[src/rtl/sha_req_arbiter.sv]
// Round-robin arbiter sharing one hash core among NREQ requesters, one job in flight.
// Latency: grant at t, core_enable at t+1, response one cycle after core_ready; no response back-pressure.
module sha_req_arbiter #(
    parameter int NREQ    = 4,
    parameter int NK      = 256,
    parameter int TIMEOUT = 4096
) (
    input  logic                      clk,
    input  logic                      rst,
    input  logic [NREQ-1:0]           req_valid,
    output logic [NREQ-1:0]           req_ready,
    output logic                      core_enable,
    output logic [$clog2(NREQ)-1:0]   core_sel,
    input  logic                      core_ready,
    input  logic [NK-1:0]             core_hash,
    output logic [NREQ-1:0]           rsp_valid,
    output logic [NK-1:0]             rsp_hash,
    output logic                      rsp_error,
    output logic                      busy
);

    localparam int SW = $clog2(NREQ);
    localparam int TW = (TIMEOUT > 2) ? $clog2(TIMEOUT) : 1;

    localparam logic [1:0] IDLE  = 2'd0;
    localparam logic [1:0] ISSUE = 2'd1;
    localparam logic [1:0] WAIT  = 2'd2;
    localparam logic [1:0] RESP  = 2'd3;

    logic [1:0]    state_q, state_d;
    logic [SW-1:0] rr_ptr_q, rr_ptr_d;
    logic [SW-1:0] grant_q, grant_d;
    logic [TW-1:0] timer_q, timer_d;
    logic [NK-1:0] hash_q, hash_d;
    logic          err_q, err_d;

    logic          any_req;
    logic [SW-1:0] pick;
    logic [TW-1:0] timer_inc;
    logic [NREQ-1:0] one_hot_base;

    assign one_hot_base = {{(NREQ-1){1'b0}}, 1'b1};
    assign timer_inc    = timer_q + 1'b1;

    // First requester at or above rr_ptr, wrapping around to index 0.
    always_comb begin
        int j;
        any_req = 1'b0;
        pick    = '0;
        j       = 0;
        for (int i = 0; i < NREQ; i++) begin
            j = int'(rr_ptr_q) + i;
            if (j >= NREQ) begin
                j = j - NREQ;
            end
            if (!any_req && req_valid[j]) begin
                any_req = 1'b1;
                pick    = SW'(j);
            end
        end
    end

    always_comb begin
        state_d  = state_q;
        rr_ptr_d = rr_ptr_q;
        grant_d  = grant_q;
        timer_d  = timer_q;
        hash_d   = hash_q;
        err_d    = err_q;
        case (state_q)
            IDLE: begin
                if (any_req) begin
                    grant_d = pick;
                    state_d = ISSUE;
                end
            end
            ISSUE: begin
                timer_d = '0;
                state_d = WAIT;
            end
            WAIT: begin
                // A completion in the expiry cycle still counts as success.
                if (core_ready) begin
                    hash_d  = core_hash;
                    err_d   = 1'b0;
                    state_d = RESP;
                end else begin
                    timer_d = timer_inc;
                    if (timer_inc == TW'(TIMEOUT - 1)) begin
                        hash_d  = '0;
                        err_d   = 1'b1;
                        state_d = RESP;
                    end
                end
            end
            RESP: begin
                rr_ptr_d = (grant_q == SW'(NREQ - 1)) ? '0 : grant_q + 1'b1;
                state_d  = IDLE;
            end
            default: state_d = IDLE;
        endcase
    end

    always_ff @(posedge clk) begin
        if (!rst) begin
            state_q  <= IDLE;
            rr_ptr_q <= '0;
            grant_q  <= '0;
            timer_q  <= '0;
            hash_q   <= '0;
            err_q    <= 1'b0;
        end else begin
            state_q  <= state_d;
            rr_ptr_q <= rr_ptr_d;
            grant_q  <= grant_d;
            timer_q  <= timer_d;
            hash_q   <= hash_d;
            err_q    <= err_d;
        end
    end

    // Outputs are forced low during reset so an in-flight job vanishes immediately.
    always_comb begin
        req_ready   = '0;
        core_enable = 1'b0;
        core_sel    = '0;
        rsp_valid   = '0;
        rsp_hash    = '0;
        rsp_error   = 1'b0;
        busy        = 1'b0;
        if (rst) begin
            busy = (state_q != IDLE);
            if (state_q == IDLE && any_req) begin
                req_ready = one_hot_base << pick;
            end
            if (state_q != IDLE) begin
                core_sel = grant_q;
            end
            if (state_q == ISSUE) begin
                core_enable = 1'b1;
            end
            if (state_q == RESP) begin
                rsp_valid = one_hot_base << grant_q;
                rsp_hash  = hash_q;
                rsp_error = err_q;
            end
        end
    end

endmodule

[config.mk]
export PLATFORM = ihp-sg13g2
export DESIGN_NAME = sha_req_arbiter
export DESIGN_NICKNAME = d
export VERILOG_FILES = /design/src/rtl/sha_req_arbiter.sv
export SDC_FILE = /design/constraint.sdc
export NUM_CORES = 1
export LEC_CHECK = 0
export ABC_AREA = 1
export BUFFER_PORTS_ARGS = -buffer_cell sg13g2_buf_1
export CAP_MARGIN = 20
export CELL_PAD_IN_SITES_DETAIL_PLACEMENT = 1
export CELL_PAD_IN_SITES_GLOBAL_PLACEMENT = 1
export CORE_MARGIN = 20
export CORE_UTILIZATION = 37
export CTS_BUF_LIST = sg13g2_buf_8
export DETAILED_ROUTE_END_ITERATION = 12
export GPL_TIMING_DRIVEN = 0
export PLACE_DENSITY_LB_ADDON = 0.1
export REMOVE_ABC_BUFFERS = 1
export SETUP_SLACK_MARGIN = 0.5
export SYNTH_ARGS = -nofsm -noshare
export SYNTH_HDL_FRONTEND = slang
export SYNTH_SLANG_ARGS = --single-unit
[constraint.sdc]
create_clock -name clk -period 1.6 [get_ports clk]
set_input_delay 0.08 -clock clk [delete_from_list [all_inputs] [get_ports clk]]
set_output_delay 0.08 -clock clk [all_outputs]
set_load 0.01 [all_outputs]
==> out/metrics.yaml, run 1 <==
dp_hpwl_mm: 65.2
power.density_nw_per_um2: 365
fin_hold_ws_ps: 140
synth_cell_type_count: 28
start_util_pct: 37.6
violations: "setup timing"
cts_buffers: 44
synth_area_um2: 25800
ir_drop_mv: 11.9
nets: 3156
seq_power_share_pct: 61.8
fp.dieW_um: 304
syn-instance-count: 1589
dp_slack_ps: -949
path_max_fanout: 8
finalCritPeriodShare_pct: 119
drv_fanout: 0
drv_cap: 0
fin_crit_ps: 1900
n_tap_cell: 0
worst_pin_slew_ps: 254
setup_ws_ps: -305
cts_tree: "built"
min_path_type: "in -> reg"
drv_slew: 0
root_buffer: "buf_8"
max_freq_ghz: 0.525
hold_viol_final: 0
clock_latency_ps: 300
fin_skew_ps: 9.80
wl_mm: 96.3
clockPowerShare_pct: 26.6
globalRouteTotalUtil_pct: 12.3
syn_avg_cell_area_um2: 16.2
overflow: 0
status: "finished, violations left"
cts_htree_levels: 3
vias_per_cell: 5.51
path_class: "reg -> reg"
crit_arrival_ps: 2080
syn2layout_area_growth_pct: 67.1
ys_dominant_reg_cell: "dfrbpq_1"
io_pins: 532
clk_pin_slew_ps: 30
die_y_um: 304
synth_top_area_share_pct: 52.2
first_iter_violations: 853
drc_errors: 0
grt_max_degree: 9
io_buffers: 531
drive_above_1_share_pct: 23.6
antenna_found_initial: 0
place.gp.congestion: 0.596
internal-power_uw: 12900
antenna_cells: 0
cp-end-kind: "flop"
cts.sinks: 275
finalSetupViolCount: 263
num_rows: 69
grt_pass1_wl_mm: 130
rsz0062_at_grt: "yes"
core_area_um2: 68700
grt_pass1_vias: 16300
swShare_pct: 18.1
slew_headroom_pct: 89.9
yosys_warnings: 1
firstDrtPassIters: 4
ant_nets: 0
synth_commonest_cells: "nand2_1, dfrbpq_1, nand3_1, nor2b_1, a21oi_1"
start_kind: "flop"
synth-seq-area-share_pct: 52.2
clockBufferDepth: 3
switchingPower_uw: 2850
synth.largest_area_cell: "dfrbpq_1"
fill_cells: 4410
dieArea_um2: 92500
critPathRequiredTime_ps: 1770
vias: 16000
netlist_top_cells_area: "dfrbpq_1, nand3_1, nor2b_1"
wl_per_cell_um: 33.2
ys_ff_latch: 275
pwr-share-comb_pct: 11.6
yosysMostFrequentCell: "nand2_1"
power_leakage_uw: 1.66
## area by class of cell
class	instances	area [µm²]	share of cell area (%)
repair buffers	1130	15500	35.8
flip-flops and latches	275	13500	31.3
multi-input cells	1142	10900	25.2
tie cells	275	2000	4.63
clock buffers	49	1160	2.68
inverters	25	163	0.379
clock inverters	1	10.9	0.0252
## worst max-delay path, stage by stage, from the launching register on
cell      delay (ps)
dfrbpq_2         200
nand2_2           60
nor2_2            70
nand3_1          120
buf_1            110
nor3_2           120
nand3_1          110
buf_1            100
xnor2_1          110
nand3_1          180
buf_4            140
buf_8             90
buf_16            80
buf_16            80
buf_16            80
nand3_1           50
a21oi_1           80
## cell usage in the layout (no fill, tap or decap), types with 2 or more instances in the layout
master	count
a21oi_1	208
a21oi_2	62
a221oi_1	3
and2_1	3
buf_1	489
buf_16	95
buf_2	223
buf_4	19
buf_8	96
dfrbpq_1	267
dfrbpq_2	8
dlygate4sd3_1	257
inv_1	18
inv_2	3
inv_4	5
nand2_1	270
nand2_2	8
nand2b_1	8
nand3_1	264
nand3b_1	2
nor2_1	12
nor2_2	11
nor2b_1	109
nor2b_2	148
nor3_1	8
nor3_2	5
o21ai_1	10
tiehi	275
xnor2_1	6
## timing repair
action | in CTS | in global routing
cloned | 0 | 0
gates resized for setup | 307 | 596
hold endpoints to repair | 256 | 1
pin swaps | 19 | 62
hold buffers | 256 | 1
setup buffers | 46 | 72
setup endpoints to repair | 541 | 541
## cell families (layout without fill, tap and decap cells)
group	count (synthesis)	after routing	synth area share, %
compound gates	285	285	11.1
xor+xnor	7	7	0.394
buf+inv	171	1205	8.45
flops	275	275	52.2
other cells	1	275	0.0281
simple gates	850	850	27.9
## power by group through the flow
stage	Sequential (µW)	Combinational, µW	Clock, µW
after floorplan	9780	745	0
after global placement	9800	1260	0
after detailed placement	9810	1030	0
after CTS	9710	1500	4220
after global routing	9730	1960	4470
final	9720	1820	4190
## worst paths after layout
kind	start	endpoint	slack (ps)	cells past startpoint
worst max-delay path	timer_q[2]	hash_q[243]	-300	16
worst min-delay path	core_ready	timer_q[6]	140	5
worst max register to register	timer_q[2]	hash_q[243]	-300	16
worst min register to register	state_q[0]	state_q[0]	290	1
## stage by stage
stage               total power (µW)  instance area, µm²  setup TNS [ps]  std cells  utilization, %
detailed placement             10800               31200         -182490       2472            45.5
global route                   16200               43100          -98720       2897            62.8
floorplan                      10500               25800        -3173700       1717               -
finish                         15700               43100          -60980       2897            62.8
CTS                            15400               38500          -15850       2824            56.0
global placement               11100               29600        -7817550       2248            43.1
## layer usage
metal,GRT usage (%),up-vias,wire (µm)
Metal1,-,7864,-
Metal2,32.6,7694,55200
Metal3,17.3,416,36700
Metal4,0.803,0,4330
Metal5,0,-,0
## flip-flops by register name (all words and copies together), names as in the netlist
signal    flops
timer_q      12
grant_q       2
err_q         1
rr_ptr_q      2
state_q       2
hash_q      256
Power figures use the tool's default switching activity.
==> run 2, diff against run 1 <==
Settings changed: RECOVER_POWER set to 25.
==> run 2 against run 1 <==
The run still ends with setup timing unresolved. Maximum frequency rose by 0.14%. Setup slack better by 2.7 ps. Combinational power about the same. Via count barely moved. Register-to-register slack is essentially flat. Hold slack worse by 3.1 ps. Final area down 0.13%. Clock skew about the same. Clock power about the same. Flip-flop and latch count unchanged. Die area did not move. Non-clock buffer count unchanged.
==> out/metrics.yaml, run 2 (synthesis results as in run 1) <==
cts.sinks: 275
clk_pin_slew_ps: 30
cp-end-kind: "flop"
vias: 16000
drv_slew: 0
slew_headroom_pct: 89.9
critPathRequiredTime_ps: 1770
clockPowerShare_pct: 26.6
regMostFlops: "hash_q"
worst_pin_slew_ps: 253
path_max_fanout: 8
num_rows: 69
grt_pass1_wl_mm: 130
dp_hpwl_mm: 65.2
largest_reg_flops: 256
swShare_pct: 18.1
die_y_um: 304
drv_fanout: 0
pwr-share-comb_pct: 11.5
crit_family: "simple AND/OR/NAND/NOR gates"
fp.dieW_um: 304
finalSetupViolCount: 358
hold_viol_final: 0
path_cells: "nand2_2, nor2_2, nand3_1, buf_1, nor3_2, nand3_1, buf_1, xnor2_1, nand3_1, buf_4, buf_8, buf_16, buf_16, buf_16, nand3_1, a21oi_1"
globalRouteTotalUtil_pct: 12.3
final_common_cell: "buf_1"
io_buffers: 531
internal-power_uw: 12900
status: "finished, violations left"
ir_drop_mv: 11.9
wl_mm: 96.3
drv_cap: 0
crit_arrival_ps: 2070
fill_cells: 4416
switchingPower_uw: 2850
n_tap_cell: 0
place.gp.congestion: 0.596
power.density_nw_per_um2: 365
min_path_type: "in -> reg"
p_total_uw: 15700
ant_nets: 0
clockBufferDepth: 3
antenna_cells: 0
fin_skew_ps: 9.58
antenna_found_initial: 0
root_buffer: "buf_8"
core_area_um2: 68700
violations: "setup timing"
first_iter_violations: 867
firstDrtPassIters: 4
placed_cell_area_um2: 31200
seq_power_share_pct: 61.8
cts_htree_levels: 3
critPathBufInv: 7
grt_max_degree: 9
rsz0062_at_grt: "yes"
clock_latency_ps: 300
cts_tree: "built"
setup_ws_ps: -302
path_class: "reg -> reg"
drive_above_1_share_pct: 23.2
drc_errors: 0
nets: 3156
final_cell_mix: "buf_1, tiehi, nand2_1, dfrbpq_1, nand3_1"
top_regs: "hash_q: 256 flops, timer_q: 12 flops"
finalCritPeriodShare_pct: 119
grt_pass1_vias: 16300
max_freq_ghz: 0.526
syn2layout_area_growth_pct: 66.9
post-route-util_pct: 62.7
io_pins: 532
cts_buffers: 44
wl_per_cell_um: 33.2
start_util_pct: 37.6
start_kind: "flop"
power_leakage_uw: 1.66
vias_per_cell: 5.51
stdcell_area_um2: 43100
fin_crit_ps: 1900
cpMostUsedCell: "nand3_1"
cpPeakStageDelay_ps: 200
dieArea_um2: 92500
crit_path_top_delay_cell: "dfrbpq_2"
overflow: 0
run 2: per-layer routing:
layer	global-route usage, %	routed length (µm)	share of wire (%)
Metal2	32.6	55100	57
Metal5	0	47	0.049
Metal3	17.3	36600	38
Metal4	0.803	4550	4.7
run 2: path summary, 6_finish.rpt:
path / from / endpoint / slack [ps] / cells after the start
worst max-delay path: timer_q[2] / hash_q[243] / -300 / 16
worst min-delay path: core_ready / timer_q[11] / 140 / 5
worst max register to register: timer_q[2] / hash_q[243] / -300 / 16
worst min register to register: state_q[0] / state_q[0] / 300 / 1
run 2: area by class of cell:
| type | count | area (µm²) | share of cell area, % |
|---|---|---|---|
| clock buffer | 49 | 1160 | 2.68 |
| clock inverter | 1 | 10.9 | 0.0253 |
| timing repair buffer | 1130 | 15400 | 35.8 |
| multi-input combinational | 1142 | 10800 | 25.2 |
| sequential | 275 | 13500 | 31.3 |
| tie | 275 | 2000 | 4.63 |
| inverter | 25 | 156 | 0.362 |
run 2: stage by stage:
step	setup WS (ps)	hold slack [ps]	TNS (ps)	std cells
global placement	-24920	255	-7817550	2248
global route	-459	126	-128900	2897
floorplan	-9890	166	-3173700	1717
finish	-302	137	-64510	2897
detailed placement	-949	260	-182490	2472
CTS	-170	2.59	-15850	2824
run 2: power by group through the flow:
stage                     Sequential, µW  Clock, µW  Combinational [µW]
after floorplan                     9780          0                 745
after global placement              9800          0                1260
after detailed placement            9810          0                1030
after CTS                           9710       4220                1500
after global routing                9730       4470                1950
final                               9720       4190                1810
run 2: worst reg2reg max path, delay by kind of cell (launching register included):
kind            cells  stage delay (ps)
compound gates      1               80
xor+xnor            1              110
buf+inv             7              680
flops               1              200
simple gates        7              710
run 2: repair_timing:
item	4_1_cts	5_1_grt
pin swaps	19	62
hold endpoints to repair	256	1
resized for setup	307	596
setup buffers	46	72
endpoints found under the setup margin	541	541
hold buffers	256	1
